### src/rtl/pci_bus_arbiter.sv
// Central PCI bus arbiter: round-robin grants with hidden arbitration,
// bus parking on PARK_ID, and grant revocation when the granted master
// never starts a transaction.
module pci_bus_arbiter #(
  parameter int N_MASTERS   = 4,
  parameter int PARK_ID     = 0,
  parameter int GNT_TIMEOUT = 16
) (
  input  logic                         clk,
  input  logic                         rst,
  input  logic [N_MASTERS-1:0]         req_n,
  input  logic                         frame_n,
  input  logic                         irdy_n,
  output logic [N_MASTERS-1:0]         gnt_n,
  output logic [$clog2(N_MASTERS)-1:0] owner,
  output logic                         owner_vld,
  output logic                         bus_idle,
  output logic                         gnt_timeout,
  output logic                         proto_err
);

  localparam int IW = $clog2(N_MASTERS);
  localparam int CW = $clog2(GNT_TIMEOUT);
  localparam logic [IW-1:0]        PARK_IDX  = IW'(PARK_ID);
  localparam logic [N_MASTERS-1:0] PARK_MASK = N_MASTERS'(1) << PARK_ID;

  typedef enum logic [1:0] {GAP, PARK, GNT, XFER} state_t;

  state_t               state, state_nxt;
  logic [IW-1:0]        cur, cur_nxt;
  logic [IW-1:0]        ptr, ptr_nxt;
  logic [CW-1:0]        cnt, cnt_nxt;
  logic [IW-1:0]        owner_nxt;
  logic                 ovld_nxt, to_nxt, pe_nxt;
  logic [N_MASTERS-1:0] gnt_nxt, gnt_d;
  logic [N_MASTERS-1:0] req;
  logic [IW-1:0]        tgt, src, idx;
  logic                 idle, start, legal, any_req, other_req;

  // Index of the (single) low bit of a grant vector.
  function automatic logic [IW-1:0] low_idx(input logic [N_MASTERS-1:0] g);
    low_idx = '0;
    for (int i = 0; i < N_MASTERS; i++)
      if (!g[i]) low_idx = IW'(i);
  endfunction

  assign req       = ~req_n;
  assign idle      = frame_n & irdy_n;
  // bus_idle doubles as the previous cycle's idle value
  assign start     = bus_idle & ~frame_n;
  assign any_req   = |req;
  assign other_req = |(req & ~(N_MASTERS'(1) << cur));
  // A start is legitimate if some master saw a grant this cycle or the one before.
  assign legal     = ~&gnt_n | ~&gnt_d;
  assign src       = (~&gnt_n) ? low_idx(gnt_n) : low_idx(gnt_d);

  // Round-robin target: first requester after ptr, wrapping modulo N.
  always_comb begin
    tgt = ptr;
    idx = '0;
    for (int k = N_MASTERS; k >= 1; k--) begin
      idx = IW'((int'(ptr) + k) % N_MASTERS);
      if (req[idx]) tgt = idx;
    end
  end

  // State register.
  always_ff @(posedge clk or posedge rst) begin
    if (rst) state <= GAP;
    else     state <= state_nxt;
  end

  // Next-state and next datapath values; a bus start outranks request changes.
  always_comb begin
    state_nxt = state;
    cur_nxt   = cur;
    ptr_nxt   = ptr;
    cnt_nxt   = cnt;
    owner_nxt = owner;
    ovld_nxt  = owner_vld;
    to_nxt    = 1'b0;
    pe_nxt    = 1'b0;
    if (start && !legal) begin
      pe_nxt = 1'b1;
    end else if (start) begin
      state_nxt = XFER;
      cur_nxt   = src;
      owner_nxt = src;
      ovld_nxt  = 1'b1;
      if (state == GNT) ptr_nxt = cur;
    end else begin
      if (idle) ovld_nxt = 1'b0;
      case (state)
        GAP: begin
          if (any_req) begin
            state_nxt = GNT;
            cur_nxt   = tgt;
            cnt_nxt   = '0;
          end else begin
            state_nxt = PARK;
            cur_nxt   = PARK_IDX;
          end
        end
        PARK: begin
          if (req[PARK_ID]) begin
            state_nxt = GNT;
            cur_nxt   = PARK_IDX;
            cnt_nxt   = '0;
          end else if (any_req) begin
            state_nxt = GAP;
          end
        end
        GNT: begin
          if (!req[cur]) begin
            state_nxt = GAP;
          end else if (!idle) begin
            cnt_nxt = '0;
          end else if (cnt == CW'(GNT_TIMEOUT - 1)) begin
            state_nxt = GAP;
            to_nxt    = 1'b1;
            ptr_nxt   = cur;
          end else begin
            cnt_nxt = cnt + CW'(1);
          end
        end
        XFER: begin
          if (other_req) begin
            state_nxt = GAP;
          end else if (idle) begin
            state_nxt = req[cur] ? GNT : GAP;
            cnt_nxt   = '0;
          end
        end
        default: state_nxt = GAP;
      endcase
    end
  end

  // Grant decode from the next state, so gnt_n comes straight from a flop.
  always_comb begin
    gnt_nxt = '1;
    case (state_nxt)
      PARK:      gnt_nxt = ~PARK_MASK;
      GNT, XFER: gnt_nxt = ~(N_MASTERS'(1) << cur_nxt);
      default:   gnt_nxt = '1;
    endcase
  end

  // Datapath and output registers.
  always_ff @(posedge clk or posedge rst) begin
    if (rst) begin
      gnt_n       <= '1;
      gnt_d       <= '1;
      cur         <= PARK_IDX;
      ptr         <= IW'(N_MASTERS - 1);
      cnt         <= '0;
      owner       <= '0;
      owner_vld   <= 1'b0;
      bus_idle    <= 1'b1;
      gnt_timeout <= 1'b0;
      proto_err   <= 1'b0;
    end else begin
      gnt_n       <= gnt_nxt;
      gnt_d       <= gnt_n;
      cur         <= cur_nxt;
      ptr         <= ptr_nxt;
      cnt         <= cnt_nxt;
      owner       <= owner_nxt;
      owner_vld   <= ovld_nxt;
      bus_idle    <= idle;
      gnt_timeout <= to_nxt;
      proto_err   <= pe_nxt;
    end
  end

endmodule
### config.mk
export PLATFORM = ihp-sg13g2
export DESIGN_NAME = pci_bus_arbiter
export DESIGN_NICKNAME = d
export VERILOG_FILES = /design/src/rtl/pci_bus_arbiter.sv
export SDC_FILE = /design/constraint.sdc
export NUM_CORES = 1
export LEC_CHECK = 0
export ABC_AREA = 1
export ABC_CLOCK_PERIOD_IN_PS = 960
export BUFFER_PORTS_ARGS = -buffer_cell sg13g2_buf_2
export CAP_MARGIN = 25
export CORE_MARGIN = 22
export CORE_UTILIZATION = 40
export CTS_CLUSTER_DIAMETER = 30
export DETAILED_ROUTE_END_ITERATION = 6
export HOLD_SLACK_MARGIN = 0.05
export PLACE_DENSITY = 0.63
export SLEW_MARGIN = 40
export SYNTH_ARGS = -nofsm -noshare
export SYNTH_HDL_FRONTEND = slang
export SYNTH_SLANG_ARGS = --single-unit
### constraint.sdc
create_clock -name clk -period 0.96 [get_ports clk]
set_input_delay 0.096 -clock clk [delete_from_list [all_inputs] [get_ports clk]]
set_output_delay 0.096 -clock clk [all_outputs]
set_load 0.02 [all_outputs]
==> results of run 1 <==
[cells in the mapped netlist]
cell | instances | share of area [%]
nand2b_1 | 4 | 1.4
inv_4 | 1 | 0.43
and3_2 | 1 | 0.50
nor3_1 | 1 | 0.36
a22oi_1 | 4 | 1.7
mux2_1 | 1 | 0.71
inv_2 | 3 | 0.85
nand3_1 | 12 | 4.3
inv_1 | 26 | 5.5
nand2b_2 | 1 | 0.57
nand2_1 | 39 | 11
buf_16 | 1 | 1.8
nand3b_1 | 1 | 0.50
a21oi_1 | 9 | 3.2
nand2_2 | 9 | 3.8
dfrbpq_1 | 24 | 46
nand4_1 | 2 | 0.85
nor2_1 | 18 | 5.1
a21o_1 | 3 | 1.5
nor2b_1 | 3 | 1.1
xor2_1 | 1 | 0.57
o21ai_1 | 13 | 4.6
and2_1 | 1 | 0.36
nor4_2 | 1 | 0.85
nor2_2 | 4 | 1.7
xnor2_1 | 1 | 0.57
[where the power goes]
part | total (W) | switching (W) | internal [W]
clock network | 0.000450 | 0.000222 | 0.000227
logic | 0.00185 | 0.00101 | 0.000839
registers | 0.00196 | 0.000172 | 0.00179
total | 0.00426 | 0.00141 | 0.00286
[registers in the layout (all words and copies together) (netlist names), 2 cells and up]
name   flops
cnt        4
cur        2
gnt_d      4
gnt_n      4
owner      2
ptr        2
state      2
[stage by stage]
step                TNS [ns]  hold WS [ns]  area, µm²  setup WS, ns
global placement      -0.899         0.201       3130        -0.132
detailed placement     -1.36         0.201       3130        -0.176
floorplan             -0.208         0.193       2560       -0.0463
CTS                    -1.29         0.181       3360        -0.164
finish                 -1.45         0.180       3430        -0.188
global route           -2.73         0.189       3430        -0.287
[kinds of logic after synthesis]
family          count (synthesis)  share of synthesized area (%)
xor+xnor                        2                           1.14
buf+inv                        31                           8.60
compound gates                 29                           11.0
simple gates                   97                           32.5
mux                             1                          0.711
flops                          24                           46.1
[what timing repair did]
item / 4_1_cts / 5_1_grt
hold buffers: 0 / 0
setup buffers: 8 / 2
endpoints found under the setup margin: 15 / 18
pin swaps: 13 / 15
resized for setup: 24 / 17
[final timing paths]
| path | to | slack, ns | cells past startpoint |
|---|---|---|---|
| max | gnt_n[1]$_DFF_PP1_ | -0.19 | 12 |
| max in group asynchronous | gnt_timeout$_DFF_PP0_ | 0.52 | 3 |
| min reg2reg | gnt_d[0]$_DFF_PP1_ | 0.22 | 0 |
| max reg2reg | gnt_n[1]$_DFF_PP1_ | -0.19 | 12 |
| min | bus_idle$_DFF_PP1_ | 0.18 | 3 |
| min in group asynchronous | gnt_n[0]$_DFF_PP1_ | 0.22 | 2 |
[worst reg2reg max path, delay by kind of cell, from the launching register on]
kind | cells | stage delay, ns
buf+inv | 1 | 0.10
xor+xnor | 1 | 0.08
flops | 1 | 0.25
simple gates | 10 | 0.60
[cell type report]
type | count | area share (%)
Clock buffer | 8 | 2.75
Inverter | 30 | 5.45
Multi-Input combinational cell | 129 | 37.1
Sequential cell | 24 | 34.6
Timing Repair Buffer | 86 | 20.1
[layer usage]
metal	track usage [%]	vias up	wire length, µm
Metal1	-	795	-
Metal2	13.6	607	3080
Metal3	6.61	31	1920
Metal4	0.122	0	185
Metal5	0	-	0
==> flow_summary.ini, run 1 <==
[sta]
finClkSkew_ns = 0.00455
worstMarginPinSlew_ns = 0.153
slew_headroom_pct = 93.9
rsz0062_at_grt = true
finalCritPeriodShare_pct = 120
max_freq_mhz = 871
hold_viol = 0
drv_fanout = 0
fin_ws_ns = -0.188
setup_viol = 12
drv_slew = 0
post-route-min-period_ns = 1.15

[routing]
avgRoutedWirePerCell_um = 18.7
drt_iter0_markers = 66
first_pass_iters = 4
postRouteAntennaNets = 0
drt_wl_total_mm = 5.18
vias = 1433
drc = 0
vias_per_cell = 5.17

[die]
die_area_um2 = 15300
initial_utilization_pct = 42.4
num_rows = 20
ios = 18
die_h_um = 124
die_x_um = 124
core_um2 = 6020
tapCellCount = 0

[cells_and_area]
mostFrequentLayoutCell = buf_1
n_fill_cell = 335
layout.nets = 284
final_cells = 277
layout-drive-gt1-share_pct = 32.5
multi_input_area_um2 = 1270
antennaDiodeCount = 0
syn_to_final_growth_pct = 34.3
seq_area_um2 = 1190
utilization_pct = 56.9
final_cell_mix = buf_1 (64), nand2_1 (27), buf_2 (23), inv_1 (21), nand2_2 (21)

[setup_path]
worst_ep_arrival_time_ns = 1.22
crit_fanout = 8
cpMostUsedCell = nand2_2
crit_buf_inv = 1
reg2reg_from = ptr[0]$_DFFE_PP1P_
slowest_delay_ns = 0.25
end_kind = register
timing.critical_path.cells = buf_8 > xnor2_1 > nand2_1 > nand2_2 > nand2_2 > nand3_1 > nand3_1 > nand2_1 > nand2_2 > nand2_2 > nand2_2 > nor2_2
cpLargestDelayFamily = simple AND/OR/NAND/NOR gates
cp-start-kind = register
critPathKind = reg -> reg
crit_start = ptr[0]$_DFFE_PP1P_
worst_ep_required_time_ns = 1.03
crit_slowest_cell = dfrbpq_2

[global_routing]
grt_usage_pct = 4.85
antenna_found_initial = 0
grt.overflow.total = 0
grt_max_degree = 9
grt_pass1_wl_mm = 8.71
grt_pass1_vias = 1495

[placement]
place_congestion = 0.489
io_buffers = 17
dp_cells = 261
hpwl_mm = 4.08

[status]
outcome = finished, violations left
violations = negative setup slack

[clock_network]
clockBufferDepth = 2
htreeDepth = 2
cts_tree = built
cts.sinks = 24
cts.clk_slew.worst_paths_ns = 0.05
clk_latency_ns = 0.19
cts_buffers = 5
cts-root-buf = buf_4

[yosys]
yosys_warnings = 1
ys_ff_latch = 24
ys_seq_area_share_pct = 46.1
syn_nets = 192
avgSynthCellArea_um2 = 13.9
synth.cell_area_um2 = 2550
synth_cells = 184
synthDistinctLibCells = 26

[power]
p_leak_nw = 183
total_power_w = 0.00426
cellPowerDensity_nw_per_um2 = 1240
irDropWorstVdd_v = 0.0100

[hold_path]
holdCritPathClass = in -> reg
worstHoldStart = irdy_n

[job]
drv_cap = 0
No activity file was read; power rests on OpenSTA's default activity.
==> run 2: changes to the inputs <==
- CORE_ASPECT_RATIO: not set -> 0.6
- CORE_UTILIZATION: 40 -> 38
- PLACE_DENSITY: 0.63 -> 0.61
==> run 2 against run 1 <==
- the flow still finishes with violations (negative setup slack)
- routed wire length up 6.0%
- critical path depth down 2
- die area up 4.9%
- global-route usage up 0.25 points
- final cell count up 5.8%
==> flow_summary.ini, run 2 (same netlist as run 1, synthesis figures left out) <==
[status]
outcome = finished, violations left
violations = negative setup slack

[cells_and_area]
antennaDiodeCount = 0
multi_input_area_um2 = 1280
seq_area_um2 = 1180
stdcell_area_um2 = 3570
layout.nets = 300
final_cell_mix = buf_1 (76), buf_2 (25), nand2_2 (24), nand2_1 (24), inv_1 (22)
utilization_pct = 55.9
layout-drive-gt1-share_pct = 31.4
syn_to_final_growth_pct = 39.9
n_fill_cell = 391
mostFrequentLayoutCell = buf_1
reg_top3 = cnt x4, gnt_d x4, gnt_n x4

[setup_path]
crit_start = cur[1]$_DFF_PP0_
reg2reg_from = cur[1]$_DFF_PP0_
timing.critical_path.cells = buf_1 > o21ai_1 > o21ai_1 > nor3_2 > buf_1 > buf_1 > nand2_2 > a22oi_1 > o21ai_1 > nand2_1
end_kind = register
crit_fanout = 6
worst_ep_required_time_ns = 1.04
slowest_delay_ns = 0.23
cp-start-kind = register
worst_ep_arrival_time_ns = 1.26
cpLargestDelayFamily = compound AO/OA/AOI/OAI gates
crit_buf_inv = 3
crit_slowest_cell = dfrbpq_2
critPathKind = reg -> reg

[sta]
hold_viol = 0
drv_fanout = 0
fin_ws_ns = -0.216
post-route-min-period_ns = 1.18
final.setup.tns_ns = -2.30
finalCritPeriodShare_pct = 122
slew_headroom_pct = 92.6
max_freq_mhz = 851
finClkSkew_ns = 0.00373
holdWs_ns = 0.215
setup_viol = 14
drv_slew = 0
worstMarginPinSlew_ns = 0.186
rsz0062_at_grt = true

[routing]
postRouteAntennaNets = 0
drt_iter0_markers = 75
vias_per_cell = 5.14
metal3_length_mm = 2.41
drc = 0
vias = 1505
drt_wl_total_mm = 5.49
avgRoutedWirePerCell_um = 18.7
first_pass_iters = 4
wl_metal4_um = 39
metal2_length_mm = 3.04

[placement]
io_buffers = 17
placedInstanceArea_um2 = 3230
place_congestion = 0.480
hpwl_mm = 4.00

[global_routing]
antenna_found_initial = 0
grt_pass1_vias = 1620
grt_usage_pct = 5.10
grt_pass1_wl_mm = 9.18
grt_max_degree = 9
grt.overflow.total = 0

[clock_network]
cts_tree = built
htreeDepth = 2
cts.sinks = 24
cts_buffers = 5
cts.clk_slew.worst_paths_ns = 0.05
clockBufferDepth = 2
cts_hold_buf = 0
cts-root-buf = buf_4
clk_latency_ns = 0.20

[power]
irDropWorstVdd_v = 0.0150
cellPowerDensity_nw_per_um2 = 1230
p_leak_nw = 189
total_power_w = 0.00438

[die]
core_um2 = 6390
die_area_um2 = 16100
die_h_um = 107
ios = 18
die_x_um = 150
tapCellCount = 0
num_rows = 16
initial_utilization_pct = 40.0

[hold_path]
worstHoldStart = gnt_n[0]$_DFF_PP1_
holdCritPathClass = reg -> reg

[job]
drv_cap = 0
run 2: what timing repair did:
item,CTS,global route
cloned,0,0
pin swaps,7,20
endpoints found under the setup margin,14,18
resized for setup,20,22
setup buffers,9,11
run 2: power by group:
part | internal (W) | switching (W)
clock network | 0.000227 | 0.000230
registers | 0.00178 | 0.000163
logic | 0.000913 | 0.00107
total | 0.00292 | 0.00147
run 2: worst register-to-register path, stage by stage, from the launching register on:
cell and delay, ns:
dfrbpq_2 0.23, buf_1 0.08, o21ai_1 0.08, o21ai_1 0.10, nor3_2 0.14, buf_1 0.10, buf_1 0.07, nand2_2 0.05
a22oi_1 0.09, o21ai_1 0.08, nand2_1 0.05
run 2: metal layers:
| metal | GRT usage (%) | part of all wire, % |
|---|---|---|
| Metal2 | 12.9 | 55 |
| Metal3 | 8.19 | 44 |
| Metal4 | 0 | 0.71 |
| Metal5 | 0 | 0 |
run 2: area by class of cell:
cell class / instances / area share (%)
clock buffer: 8 / 2.64
sequential: 24 / 33.1
timing repair buffer: 102 / 23.3
multi-input combinational: 129 / 35.8
inverter: 30 / 5.18
run 2: path summary, 6_finish.rpt:
| check | to | slack [ns] | cells past startpoint |
|---|---|---|---|
| min in group asynchronous | owner[1]$_DFFE_PP0P_ | 0.24 | 2 |
| max in group asynchronous | gnt_timeout$_DFF_PP0_ | 0.51 | 3 |
| hold / removal | gnt_d[0]$_DFF_PP1_ | 0.21 | 0 |
| setup reg to reg | gnt_n[0]$_DFF_PP1_ | -0.22 | 10 |
| setup / recovery | gnt_n[0]$_DFF_PP1_ | -0.22 | 10 |
| hold reg to reg | gnt_d[0]$_DFF_PP1_ | 0.21 | 0 |
run 2: per-stage QoR:
| step | cells | setup WS (ns) |
|---|---|---|
| finish | 293 | -0.216 |
| global route | 293 | -0.338 |
| CTS | 289 | -0.165 |
| detailed placement | 272 | -0.177 |
| global placement | 272 | -0.173 |
| floorplan | 184 | -0.0463 |
